--- src/rtl/minmax_pkg.sv ---
// Shared definitions for the min/max frame controller: default sample MSB,
// FSM state encoding and frame-length normalisation.
package minmax_pkg;

    localparam int MSB_DEFAULT = 8;

    typedef enum logic {
        IDLE = 1'b0,
        ACC  = 1'b1
    } state_t;

    // A programmed length of zero behaves as a single-sample frame.
    function automatic logic [7:0] eff_len(input logic [7:0] l);
        return (l == 8'd0) ? 8'd1 : l;
    endfunction

endpackage

--- src/rtl/minmax_frame_ctrl.sv ---
// Frames an input sample stream into an external min/max averager and
// returns one (min+max)/2 result per frame over a ready/valid handshake.
module minmax_frame_ctrl
    import minmax_pkg::*;
#(
    parameter int MSB = MSB_DEFAULT
) (
    input  logic         clock,
    input  logic         reset,
    input  logic         s_valid,
    output logic         s_ready,
    input  logic [MSB:0] s_data,
    input  logic [7:0]   frame_len,
    input  logic         flush,
    output logic         mm_clear,
    output logic         mm_enable,
    output logic         mm_reset,
    output logic [MSB:0] mm_in,
    input  logic [MSB:0] mm_out,
    output logic         r_valid,
    input  logic         r_ready,
    output logic [MSB:0] r_data,
    output logic [7:0]   r_count
);

    state_t       state, state_nx;
    logic [7:0]   cnt, cnt_nx;
    logic [7:0]   len, len_nx;
    logic [7:0]   cur_len, cnt_inc;
    logic [MSB:0] held, held_nx;
    logic         accept, capture;

    // Stalling on an unconsumed result also keeps a frame's last sample from
    // overwriting it.
    assign s_ready  = !reset && !flush && (!r_valid || r_ready);
    assign accept   = s_valid && s_ready;
    assign mm_clear = reset | flush;

    assign cur_len = (state == IDLE) ? eff_len(frame_len) : len;
    assign cnt_inc = (state == IDLE) ? 8'd1 : cnt + 8'd1;
    assign capture = accept && (cnt_inc == cur_len);

    always_comb begin
        state_nx  = state;
        cnt_nx    = cnt;
        len_nx    = len;
        held_nx   = held;
        mm_enable = 1'b0;
        mm_reset  = 1'b0;
        mm_in     = '0;

        if (!reset) begin
            if (state == IDLE) begin
                if (accept) begin
                    mm_enable = 1'b1;
                    mm_reset  = 1'b1;
                    mm_in     = s_data;
                end
            end else begin
                // Re-feeding the last sample leaves the running min/max unchanged.
                mm_enable = 1'b1;
                mm_in     = accept ? s_data : held;
            end
        end

        if (flush) begin
            state_nx = IDLE;
            cnt_nx   = '0;
        end else if (accept) begin
            held_nx = s_data;
            len_nx  = cur_len;
            if (capture) begin
                state_nx = IDLE;
                cnt_nx   = '0;
            end else begin
                state_nx = ACC;
                cnt_nx   = cnt_inc;
            end
        end
    end

    always_ff @(posedge clock) begin
        if (reset) begin
            state <= IDLE;
            cnt   <= '0;
            len   <= '0;
            held  <= '0;
        end else begin
            state <= state_nx;
            cnt   <= cnt_nx;
            len   <= len_nx;
            held  <= held_nx;
        end
    end

    always_ff @(posedge clock) begin
        if (reset) begin
            r_valid <= 1'b0;
            r_data  <= '0;
            r_count <= '0;
        end else if (capture) begin
            r_valid <= 1'b1;
            r_data  <= mm_out;
            r_count <= cur_len;
        end else if (r_ready) begin
            r_valid <= 1'b0;
        end
    end

endmodule

--- config.mk ---
export PLATFORM = ihp-sg13g2
export DESIGN_NAME = minmax_frame_ctrl
export DESIGN_NICKNAME = d
export VERILOG_FILES = /design/src/rtl/minmax_pkg.sv /design/src/rtl/minmax_frame_ctrl.sv
export SDC_FILE = /design/constraint.sdc
export NUM_CORES = 1
export LEC_CHECK = 0
export BUFFER_PORTS_ARGS = -buffer_cell sg13g2_buf_2
export CORE_MARGIN = 35
export CORE_UTILIZATION = 50
export CTS_CLUSTER_DIAMETER = 50
export DETAILED_ROUTE_END_ITERATION = 7
export PLACE_DENSITY = 0.86
export RECOVER_POWER = 50
export REMOVE_ABC_BUFFERS = 1
export SETUP_SLACK_MARGIN = 0.1
export SYNTH_ARGS = -nofsm -noshare
export SYNTH_HDL_FRONTEND = slang
export SYNTH_SLANG_ARGS = --single-unit
--- constraint.sdc ---
create_clock -name clock -period 1.4 [get_ports clock]
set_input_delay 0.28 -clock clock [delete_from_list [all_inputs] [get_ports clock]]
set_output_delay 0.28 -clock clock [all_outputs]
set_load 0.01 [all_outputs]
[Yosys cells after proc, flatten, opt, wreduce, memory -nomap -nowiden]
Cells that the tools add are included.
Word-level totals
  register bits: 44
  input port bits: 31
  output and inout bits: 31
Cells by class
  $add $sub $neg: 1
  eq/ne operators: 1
  muxes and demuxes: 16
  bitwise logic cells: 2
  reduce and logical (&&, ||, !) cells: 12
Operator list (number)
  9-bit two-way mux: 4
  8-bit two-way mux: 4
  8-bit by 1-bit adder with 8-bit output (second input constant): 1
  8-bit == test: 1
  8-bit logical NOT: 1
  1-bit two-way mux: 8
  1-bit logical AND: 4
  1-bit logical NOT: 3
  2-bit AND reduction: 1
  2-bit nonzero test: 1
  2-bit OR reduction: 1
  1-bit logical OR: 1
  1-bit NOT: 1
  1-bit OR: 1

[Logic depth before layout (Yosys ltp)]
Gate-level depths: netlist of run 1.
  depth in word-level cells: 7
  gate-level depth with buffers: 10

[Worst setup path before layout of run 1]
OpenSTA, ideal clock, no wires.
  path kind: input port to output port
  from: in reset
  to: out mm_in[0]
  data arrival time: 1.312 ns
  data required time: 1.120 ns
  setup slack: -0.192 ns
  cell stages on the path: 7
  path buffers: 3
  path through: buf_4 > nor2_2 > nand3_1 > buf_2 > buf_1 > a21oi_1 > and2_1
On the way
  cells in the longest elaborated chain, start to end: 7
  elaborated cells between the ends (all ways): 8
  those cells by class: 4 x mux; 4 x reduce/logical
Ends and longest elaborated chain
  from (decl): RTL line minmax_frame_ctrl.sv:9  | input logic reset,
  1-bit logical NOT
  1-bit logical AND (2 in series): RTL line minmax_frame_ctrl.sv:35  | assign s_ready = !reset && !flush && (!r_valid || r_ready);
  1-bit logical AND: RTL line minmax_frame_ctrl.sv:36  | assign accept = s_valid && s_ready;
  9-bit two-way mux (on tied branches)
  9-bit two-way mux: RTL line minmax_frame_ctrl.sv:53  | if (state == IDLE) begin
  9-bit two-way mux (*): RTL line minmax_frame_ctrl.sv:52  | if (!reset) begin
  to (decl): RTL line minmax_frame_ctrl.sv:18  | output logic [MSB:0] mm_in,
Mark *: on every way between the ends. The rest lies on a longest branch, timed or not.

[Worst setup path after layout of run 1]
  from: reg cnt[1]
  to: reg r_data[7]
On the way
  cells in the longest elaborated chain, start to end: 4
Ends and longest elaborated chain
  from (decl): RTL line minmax_frame_ctrl.sv:27  | logic [7:0] cnt, cnt_nx;
  from (signal assigned): RTL line minmax_frame_ctrl.sv:90  | cnt <= cnt_nx;
  8-bit by 1-bit adder with 8-bit output: RTL line minmax_frame_ctrl.sv:40  | assign cnt_inc = (state == IDLE) ? 8'd1 : cnt + 8'd1;
  8-bit two-way mux: RTL line minmax_frame_ctrl.sv:40
  8-bit == test: RTL line minmax_frame_ctrl.sv:41  | assign capture = accept && (cnt_inc == cur_len);
  1-bit logical AND: RTL line minmax_frame_ctrl.sv:41
  to (signal assigned): RTL line minmax_frame_ctrl.sv:103  | r_data <= mm_out;
  to (decl): RTL line minmax_frame_ctrl.sv:22  | output logic [MSB:0] r_data,
Every way passes these cells.
A chain may end at the register's enable or synchronous reset.

==> metrics.md, run 1 <==
| Metric | Value |
|---|---|
| Outcome | finished with violations |
| Failing checks | setup timing |
| Antenna Violating Nets Remaining | 0 |
| Die X-Extent | approximately 170 microns |
| Gate power share | 8.2% |
| Final Instance Area | 6450 sq um |
| Startpoint Class | flop |
| Non-Filler Instances | 480 |
| Synthesized area | 4760 sq um |
| Tmin final | 1.58 ns |
| Clk_skew | 0.00434 ns |
| Worst Path Required | about 1.5 ns |
| PwrDens | 382 nW/um^2 |
| Largest net degree at the start of global routing | 9 |
| Max Freq | between 600 and 700 MHz |
| Clock Power Share | a little over a fifth |
| Overall Power | 2.46 mW |
| DR iter-0 viols | about 190 |
| Initial antenna violation count | 0 |
| Initial Utilization | 51.7% |
| FF+latch area | 2160 sq um |
| Final core occ | 70.0% |
| Clock transition at path regs | around 0.050 ns |
| Leading post-synthesis cells by instance count | dfrbpq_1 (44), nor2b_1 (35), nand2_1 (30), mux2_1 (25), a21oi_1 (20) |
| Diodes inserted | 0 |
| Fillcell total | 419 |
| Vias after detailed routing | roughly 2700 |
| Crit path max fanout | 7 |
| Post-synth top area share | between 40% and 50% |
| Unrepaired setup endpoints after global routing | yes |
| Post-DP Area | approximately 5900 sq um |
| Clock Sinks | 44 |
| Setup WS post-layout | -0.179 ns |
| Psw | ~0.41 mW |
| Internal power | roughly 2.1 mW |
| Core area | ~9200 sq um |
| Max_slew headroom | about nine tenths |
| Die Area | around 28000 sq um |
| Root Buffer | buf_4 |
| Final Setup Violations | 36 |
| Dominant cells by area after synthesis | dfrbpq_1 (45%), mux2_1 (9.5%), nor2b_1 (6.7%) |
| Routed wire per std cell | 25.9 microns |
| Vias/cell | 5.65 |
| CTS Buffer Depth | 2 |
| Layout cell share with drive strength beyond 1 | approximately a fifth |
| Post-synthesis cell count | about 290 |
| Seq pwr share | 70.0% |
| Maximum VDD drop | just under 0.005 V |
| Layout area overhead | 35.4% |
| YS warnings | 1 |
| Sw Share | 16.5% |
| Main synth FF type | dfrbpq_1 |
| Tightest Pin Transition | around 0.23 ns |
| P_leak | around 220 nW |
| Sequential area share after synthesis | between 40% and 50% |
| H-tree depth | 3 |
| Max Slew Vio Count | 0 |
| Port bufs | just over 60 |
| CTS tree | built |
| Number of CTS-inserted buffers | 9 |
| Max cap viols | 0 |
| Crit end category | flop |
| Final wirelength | 12400 microns |
| Final hold slack | between 0.2 and 0.25 ns |
| Worst setup path class | flop to flop |
| Post-synthesis cell type count | 35 |
| Dpl ws | -0.146 ns |
| Drt pass-1 iters | 7 |
| DP Wirelength | approximately 9100 microns |
| Avg Cell Area, Syn | 16.5 sq um |
| Most frequent cell after synthesis | dfrbpq_1 |
| I/O Pins | 62 |
| Max-fanout violation count | 0 |
| Gr usage total | around 5.5% |
| Nets | 509 |
| Die height | between 150 and 200 microns |
| RD Place Congestion | 0.494 |
| Worst Path Arrival | ~1.7 ns |
| Setup TNS | -4.39 ns |
| Tapcell Cnt | 0 |
| GRT overflow | 0 |
| Number of global-route vias before repair | ~2500 |
| Placed insts | 438 |
| #FFs+latches synth | 44 |
| Worst skew pair latency | 0.24 ns |
| DR DRC count | 0 |
| Multi-input gate area | between 2000 and 2500 sq um |
| Fin. Hold Viols | 0 |
| Num rows | 25 |
| First-pass GRT wire length | approximately 18000 microns |
| Hold WC Path Type | input pin to flop |
| Final worst-path cycle share | 113% |
| Yosys top cell by area | dfrbpq_1 |
-- power groups by stage --
stage | clock, mW | combinational, mW | sequential [mW]
after detailed placement | 0 | 0.174 | 1.75
after global routing | 0.605 | 0.220 | 1.72
after floorplan | 0 | 0.0827 | 1.75
after global placement | 0 | 0.168 | 1.75
after CTS | 0.558 | 0.187 | 1.72
final | 0.536 | 0.202 | 1.73
-- path summary, 6_finish.rpt --
check,startpoint,endpoint,slack [ns],depth (start not counted)
max,cnt[1]$_SDFFE_PP0P_,r_data[7]$_SDFFE_PP0P_,-0.18,8
min,frame_len[4],len[4]$_SDFFE_PP0P_,0.23,3
max reg2reg,cnt[1]$_SDFFE_PP0P_,r_data[7]$_SDFFE_PP0P_,-0.18,8
min reg2reg,len[2]$_SDFFE_PP0P_,len[2]$_SDFFE_PP0P_,0.34,2
-- placed cells by master, fill, tap and decap left out, types with 13 or more instances in the layout --
cell and instances:
buf_2 54, tiehi 44, o21ai_1 13, nand2_1 29, nand3_1 17, buf_1 90
a21oi_1 17, mux2_1 25, dfrbpq_1 41, nor2b_1 35
-- state kept, by name, summed over array words and instances, names as in the netlist --
register	cells
r_valid	1
r_count	8
cnt	8
state	1
held	9
len	8
r_data	9
-- routing by layer --
metal,wire (microns),GRT usage [%],vias to the layer above
Metal5,18,0,-
Metal4,899,0,5
Metal3,4360,6.94,153
Metal2,7160,16.1,1203
Metal1,-,-,1350
-- critical path, stage by stage, from the launching register on --
cell      delay [ns]
dfrbpq_2        0.20
and4_2          0.24
xor2_1          0.12
buf_1           0.10
a22oi_1         0.11
and4_2          0.22
and3_2          0.19
buf_8           0.11
mux2_2          0.17
-- cells by family (layout without fill, tap and decap cells) --
kind of cell	after synthesis	count (layout)	share of synthesized area (%)
compound gates	42	42	8.69
xor+xnor	8	8	2.44
simple gates	137	137	25.8
mux	28	28	10.8
buf+inv	28	177	6.82
other cells	1	44	0.152
flops	44	44	45.3
-- cell type report --
class,instances,area share (%)
multi-input cells,215,36.1
flip-flops and latches,44,33.5
repair buffers,157,22.3
tie cells,44,4.95
clock buffers,9,2.03
inverters,7,0.704
clock inverters,4,0.338
-- what timing repair did --
action	CTS	global route
gates resized for setup	27	15
hold buffers	0	0
endpoints found under the setup margin	38	38
pin swaps	31	12
setup buffers	22	7
gates cloned	0	0
No activity file was read; power rests on OpenSTA's default activity.
==> inputs of run 2 (changes only) <==
ABC_AREA = 1   (was default)
==> metrics.md, run 2 <==
| Metric | Value |
|---|---|
| DP Wirelength | 9190 microns (+1.0%) |
| Largest net degree at the start of global routing | 9 (unchanged) |
| Simple-Gate Fraction of Synth Area | 33.1% (+7.3 points) |
| Gr usage total | 5.63% (+0.12 points) |
| Routed wire per std cell | 24.8 microns (-4.3%) |
| Critical path's slowest cell | dfrbpq_1 |
| Die Area | 27200 sq um (-3.0%) |
| Worst flop-to-flop path endpoint | cnt[7]$_SDFFE_PP0P_ |
| Final worst-path cycle share | 126% (+14 points) |
| Non-Filler Instances | 521 (+8.5%) |
| Top flop regs | held: 9 flops, r_data: 9 flops |
| Crit end category | flop |
| Clock transition at path regs | 0.05 ns (about the same) |
| I/O Pins | 62 (unchanged) |
| Initial Utilization | 52.6% (+0.94 points) |
| Drt pass-1 iters | 4 (-3) |
| Tapcell Cnt | 0 (unchanged) |
| Setup TNS | -8.49 ns (-4.10 ns) |
| Worst Path Required | 1.51 ns (about the same) |
| Clock Sinks | 44 (unchanged) |
| Port bufs | 61 (unchanged) |
| YS warnings | 1 (unchanged) |
| Largest family of logic cells by synthesized area | simple AND/OR/NAND/NOR gates |
| FF+latch area | 2160 sq um (about the same) |
| Final Instance Area | 6670 sq um (+3.5%) |
| Number of global-route vias before repair | 2500 (-1.1%) |
| Startpoint Class | flop |
| Cell depth of the worst flop-to-flop path | 15 (+7) |
| Main synth FF type | dfrbpq_1 |
| Diodes inserted | 0 (unchanged) |
| Dominant cells by area after synthesis | dfrbpq_1 (48%), nor2_1 (6.9%), nand2_1 (5.9%) |
| Post-synthesis cell count | 309 (+7.3%) |
| Final Setup Violations | 36 (unchanged) |
| Placed insts | 483 (+10%) |
| Failing checks | setup timing |
| Tmin final | 1.77 ns (+0.190 ns) |
| Crit path max fanout | 7 (unchanged) |
| Reg2reg start | cnt[0]$_SDFFE_PP0P_ |
| XOR/XNOR share of the synthesized area | 0.321% (-2.1 points) |
| Worst setup path class | flop to flop |
| Clk_skew | 0.0110 ns (+0.00662 ns) |
| Leading post-synthesis cells by instance count | dfrbpq_1 (44), nor2_1 (43), nand2_1 (37), inv_1 (36) |
| Complex-gate fraction of the synthesized area | 8.96% (+0.27 points) |
| CTS tree | built |
| Sequential area share after synthesis | 47.7% (+2.5 points) |
| Root Buffer | buf_4 |
| Worst-path cell chain | nand2_2 -> nor3_2 -> buf_2 -> nand4_1 -> nand2_1 -> nand3_1 -> nand2_1 -> nand2_1 -> nand3_1 -> buf_4 -> buf_16 -> buf_16 -> buf_8 -> nand3_1 -> a21oi_1 |
| PwrDens | 374 nW/um^2 (-2.2%) |
| Outcome | finished with violations |
| CP peak stage delay | 0.21 ns (-0.03 ns) |
| Max cap viols | 0 (unchanged) |
| Fillcell total | 348 (-17%) |
| Yosys top cell by area | dfrbpq_1 |
| Most frequent cell after synthesis | dfrbpq_1 |
| Antenna Violating Nets Remaining | 0 (unchanged) |
| Number of CTS-inserted buffers | 9 (unchanged) |
| Mux cell area share after synthesis | 0% (-11 points) |
| Core area | 8580 sq um (-6.8%) |
| Hold Buf Count CTS | 0 (unchanged) |
| Post-synth top area share | 47.7% (+2.5 points) |
| Most common cell after layout, fill and taps aside | buf_1 |
| Post-DP Area | 5920 sq um (+0.74%) |
| Synthesized area | 4520 sq um (-5.1%) |
| GRT overflow | 0 (unchanged) |
| Layout area overhead | 47.8% |
| Final core occ | 77.8% (+7.8 points) |
| Vias/cell | 5.47 (-3.2%) |
| Maximum VDD drop | 0.00335 V (-32%) |
| #FFs+latches synth | 44 (unchanged) |
| Worst skew pair latency | 0.24 ns (about the same) |
| Multi-input gate area | 2090 sq um (-10%) |
| H-tree depth | 3 (unchanged) |
| Critical path depth | 15 (+7) |
| Metal2 Wirelength | 6670 microns (-6.8%) |
| Nets | 550 (+8.1%) |
| Avg Cell Area, Syn | 14.6 sq um (-12%) |
| WL Metal4 | 1050 microns (+17%) |
| Most frequent cells in the layout | buf_1 (97), buf_2 (50), nor2_2 (44), tiehi (44), dfrbpq_1 (42) |
| CTS Buffer Depth | 2 (unchanged) |
| Post-synthesis cell type count | 27 (-23%) |
| First-pass GRT wire length | 16800 microns (-4.6%) |
| Die height | 165 microns (-1.5%) |
| Vias after detailed routing | 2849 (+5.1%) |
| RD Place Congestion | 0.541 (+9.5%) |
| DR DRC count | 0 (unchanged) |
| Tightest Pin Transition | 0.220 ns (-0.0144 ns) |
| Dpl ws | -0.363 ns (-0.217 ns) |
| CP Launch Point | cnt[0]$_SDFFE_PP0P_ |
| Unrepaired setup endpoints after global routing | yes |
| DR iter-0 viols | 228 (+22%) |
| Max Freq | 565 MHz (-11%) |
| Max-fanout violation count | 0 (unchanged) |
| Fin. Hold Viols | 0 (unchanged) |
| Die X-Extent | 165 microns (-1.5%) |
| Num rows | 24 (-4.0%) |
| Max Slew Vio Count | 0 (unchanged) |
| Setup WS post-layout | -0.370 ns (-0.190 ns) |
| P_leak | 172 nW (-21%) |
| CP endpoint | cnt[7]$_SDFFE_PP0P_ |
| Buf/Inv on CP | 5 (+3) |
| Metal3 Routed Length | 5150 microns (+18%) |
| Max_slew headroom | 91.2% (+0.57 points) |
| Layout cell share with drive strength beyond 1 | 32.2% (+11 points) |
| Hold WC Path Type | input pin to flop |
| R2R setup slack | -0.37 ns (-0.19 ns) |
| Critical path's top delay family | simple AND/OR/NAND/NOR gates |
| Final wirelength | 12900 microns (+3.9%) |
| Worst Path Arrival | 1.88 ns (+0.18 ns) |
| Initial antenna violation count | 0 (unchanged) |
==> run 2: worst min-delay path by stage <==
stage          slack [ns]                start  depth (start not counted)                     end
3_3_place_gp         0.28  len[6]$_SDFFE_PP0P_                          2     len[6]$_SDFFE_PP0P_
3_5_place_dp         0.28  len[5]$_SDFFE_PP0P_                          2     len[5]$_SDFFE_PP0P_
4_1_cts              0.22            mm_out[0]                          3  r_data[0]$_SDFFE_PP0P_
2_1_floorplan        0.27  len[7]$_SDFFE_PP0P_                          2     len[7]$_SDFFE_PP0P_
6_report             0.23            mm_out[6]                          3  r_data[6]$_SDFFE_PP0P_
5_1_grt              0.22            mm_out[6]                          3  r_data[6]$_SDFFE_PP0P_
==> run 2: power by group <==
group | internal [mW] | switching (mW)
logic | 0.0952 | 0.125
clock network | 0.245 | 0.297
registers | 1.73 | 0.00761
==> run 2: cell families after synthesis <==
family | after synthesis
AOI/OAI and AO/OA | 44
other | 1
buffers and inverters | 53
xor gates and xnor gates | 1
and+or+nand+nor | 166
DFF | 44
==> run 2: per-layer routing <==
layer	global-route usage (%)	part of all wire [%]	up-vias
Metal3	8.43	40	174
Metal2	14.8	52	1262
Metal1	-	-	1405
Metal4	0	8.1	8
Metal5	0	0.48	-
==> run 2: what timing repair did <==
item,in CTS,in global routing
setup endpoints to repair,43,38
gates resized for setup,27,50
setup buffers,9,16
pin swaps,4,26
==> run 2: layout make-up <==
type                       count  area share [%]
sequential                    44            32.4
multi-input combinational    211            31.3
timing repair buffer         171            25.7
tie                           44            4.79
inverter                      38            3.53
clock buffer                   9            1.96
clock inverter                 4           0.326
==> run 2: tightest hold or removal path: stages <==
cell and delay, ns:
buf_2 0.06, nor2_2 0.06, nor3_2 0.04
==> run 2: metrics by stage <==
step | power [mW] | hold slack, ns
2_1_floorplan | 1.83 | 0.265
3_3_place_gp | 1.93 | 0.275
3_5_place_dp | 1.93 | 0.279
4_1_cts | 2.46 | 0.221
5_1_grt | 2.56 | 0.218
6_report | 2.50 | 0.232
==> inputs of run 3 (changes only) <==
ABC_AREA = default   (was 1)
CORE_UTILIZATION = 51   (was 50)
CTS_BUF_LIST = sg13g2_buf_8   (was default)
PLACE_DENSITY = 0.87   (was 0.86)
SLEW_MARGIN = 20   (was default)
==> metrics.md, run 3 (synthesis gave the netlist of run 1 again) <==
| Metric | Value |
|---|---|
| Critical path's slowest cell | and4_2 |
| PwrDens | 421 nW/um^2 (+13%) |
| Final worst-path cycle share | 106% (-20 points) |
| Metal2 Wirelength | 6480 microns (-2.9%) |
| Vias/cell | 5.62 (+2.7%) |
| Num rows | 24 (unchanged) |
| Max Slew Vio Count | 0 (unchanged) |
| First-pass GRT wire length | 17300 microns (+3.1%) |
| Psw | 0.442 mW (+3.0%) |
| DR iter-0 viols | 252 (+11%) |
| Most common cell after layout, fill and taps aside | buf_1 |
| Most frequent cells in the layout | buf_1 (94), buf_2 (52), dfrbpq_1 (44), tiehi (44), nor2b_1 (35) |
| Number of global-route vias before repair | 2532 (+1.3%) |
| Number of CTS-inserted buffers | 9 (unchanged) |
| Clock Sinks | 44 (unchanged) |
| CP most frequent cell | buf_8 |
| Nets | 511 (-7.1%) |
| Tmin final | 1.48 ns (-0.287 ns) |
| Max-fanout violation count | 0 (unchanged) |
| Layout area overhead | 37.5% |
| Unrepaired setup endpoints after global routing | yes |
| CTS tree | built |
| Die Area | 27800 sq um (+1.9%) |
| CP peak stage delay | 0.22 ns (about the same) |
| Tightest Pin Transition | 0.202 ns (-0.0176 ns) |
| Worst Path Arrival | 1.54 ns (-0.34 ns) |
| Tapcell Cnt | 0 (unchanged) |
| Final wirelength | 11900 microns (-8.2%) |
| Max cap viols | 0 (unchanged) |
| Port bufs | 61 (unchanged) |
| Outcome | finished with violations |
| Die height | 167 microns (+0.96%) |
| Diodes inserted | 0 (unchanged) |
| RD Place Congestion | 0.509 (-6.0%) |
| Maximum VDD drop | 0.00393 V (+17%) |
| Setup TNS | -1.47 ns (+7.02 ns) |
| GRT overflow | 0 (unchanged) |
| Clk_skew | 0.00333 ns (-0.00764 ns) |
| Startpoint Class | flop |
| DR DRC count | 0 (unchanged) |
| Max_slew headroom | 91.9% (+0.70 points) |
| Initial antenna violation count | 0 (unchanged) |
| Failing checks | setup timing |
| Crit path max fanout | 8 (+1) |
| DP Wirelength | 9020 microns (-1.8%) |
| CTS Buffer Depth | 2 (unchanged) |
| Drt pass-1 iters | 5 (+1) |
| H-tree depth | 3 (unchanged) |
| Largest net degree at the start of global routing | 9 (unchanged) |
| WL Metal4 | 794 microns (-24%) |
| Clock transition at path regs | 0.03 ns (-0.02 ns) |
| Clock Power Share | 29.3% (+7.6 points) |
| Gr usage total | 5.46% (-0.17 points) |
| Internal power | 2.31 mW (+12%) |
| Worst setup path class | flop to flop |
| Final Setup Violations | 25 (-31%) |
| Metal3 Routed Length | 4560 microns (-11%) |
| Initial Utilization | 54.4% (+1.8 points) |
| Worst skew pair latency | 0.18 ns (-0.06 ns) |
| Worst-path cell chain | and4_2 -> buf_8 -> nand2_2 -> mux2_1 -> or3_1 -> and3_2 -> buf_8 -> mux2_2 |
| Layout cell share with drive strength beyond 1 | 19.1% (-13 points) |
| Fillcell total | 378 (+8.6%) |
| Max Freq | 674 MHz (+19%) |
| Hold WC Path Type | input pin to flop |
| Worst Path Required | 1.46 ns (-0.05 ns) |
| Gate power share | 7.8% (-1.0 points) |
| P_leak | 185 nW (+7.5%) |
| Die X-Extent | 167 microns (+0.96%) |
| Fin. Hold Viols | 0 (unchanged) |
| Setup WS post-layout | -0.0830 ns (+0.287 ns) |
| Dpl ws | -0.147 ns (+0.215 ns) |
| Core area | 8750 sq um (+2.0%) |
| Seq pwr share | 62.9% (-6.6 points) |
| Crit end category | flop |
| Sw Share | 16.0% (-1.2 points) |
| Final hold slack | 0.294 ns (+0.0619 ns) |
| Antenna Violating Nets Remaining | 0 (unchanged) |
| Vias after detailed routing | 2708 (-4.9%) |
| I/O Pins | 62 (unchanged) |
| Final core occ | 74.8% (-3.0 points) |
| Hold Buf Count CTS | 0 (unchanged) |
| Routed wire per std cell | 24.6 microns (-0.72%) |
| Top flop regs | held: 9 flops, r_data: 9 flops |
| Overall Power | 2.75 mW (+10%) |
| Root Buffer | buf_8 |
==> run 3: cell count changes in the layout (fill, tap and decap cells not counted), sizes merged, moves of 8 or more <==
cell   previous run  this run
nor2             66         6
nor2b             2        35
inv              42        11
mux2              0        28
and2              1        14
buf             180       168
nand2            39        31
nor3             22        14
==> run 3: worst max-delay path: cells and delay by family, from the launching register on <==
kind / cells / cell delay, ns
mux: 2 / 0.34
flops: 1 / 0.21
buf+inv: 2 / 0.20
simple gates: 4 / 0.61
==> run 3: area by class of cell <==
type	instances	area, sq um	area share (%)
clock buffer	9	212	3.24
clock inverter	4	21.8	0.333
inverter	7	39.9	0.610
multi-input combinational	215	2320	35.5
sequential	44	2160	32.9
tie	44	319	4.88
timing repair buffer	159	1470	22.5
==> run 3: power groups by stage <==
stage          logic [mW]  registers (mW)  clock network [mW]
5_1_grt             0.235            1.73               0.856
3_5_place_dp        0.181            1.75                   0
2_1_floorplan      0.0827            1.75                   0
4_1_cts             0.194            1.73               0.818
6_report            0.216            1.73               0.807
3_3_place_gp        0.175            1.75                   0
==> run 3: through the flow <==
stage               cell area, sq um  std cells
floorplan                       4790        310
global placement                5920        443
detailed placement              5920        443
CTS                             6380        475
global route                    6540        482
finish                          6540        482
==> run 3: path summary, 6_finish.rpt <==
| kind | cells past startpoint | endpoint | slack (ns) | from |
|---|---|---|---|---|
| min | 3 | len[4]$_SDFFE_PP0P_ | 0.29 | frame_len[4] |
| max | 8 | r_data[5]$_SDFFE_PP0P_ | -0.08 | cnt[3]$_SDFFE_PP0P_ |
| max reg2reg | 8 | r_data[5]$_SDFFE_PP0P_ | -0.08 | cnt[3]$_SDFFE_PP0P_ |
| min reg2reg | 2 | len[7]$_SDFFE_PP0P_ | 0.32 | len[7]$_SDFFE_PP0P_ |
==> run 3: layer usage <==
metal	global-route usage (%)	vias up	share of wire, %
Metal1	-	1358	-
Metal2	15.1	1179	55
Metal3	7.49	166	38
Metal4	0.141	5	6.7
Metal5	0	-	0.36
==> run 3: timing repair <==
action / in CTS / in global routing
resized for setup: 17 / 19
setup buffers: 19 / 7
setup endpoints to repair: 38 / 38
pin swaps: 11 / 19
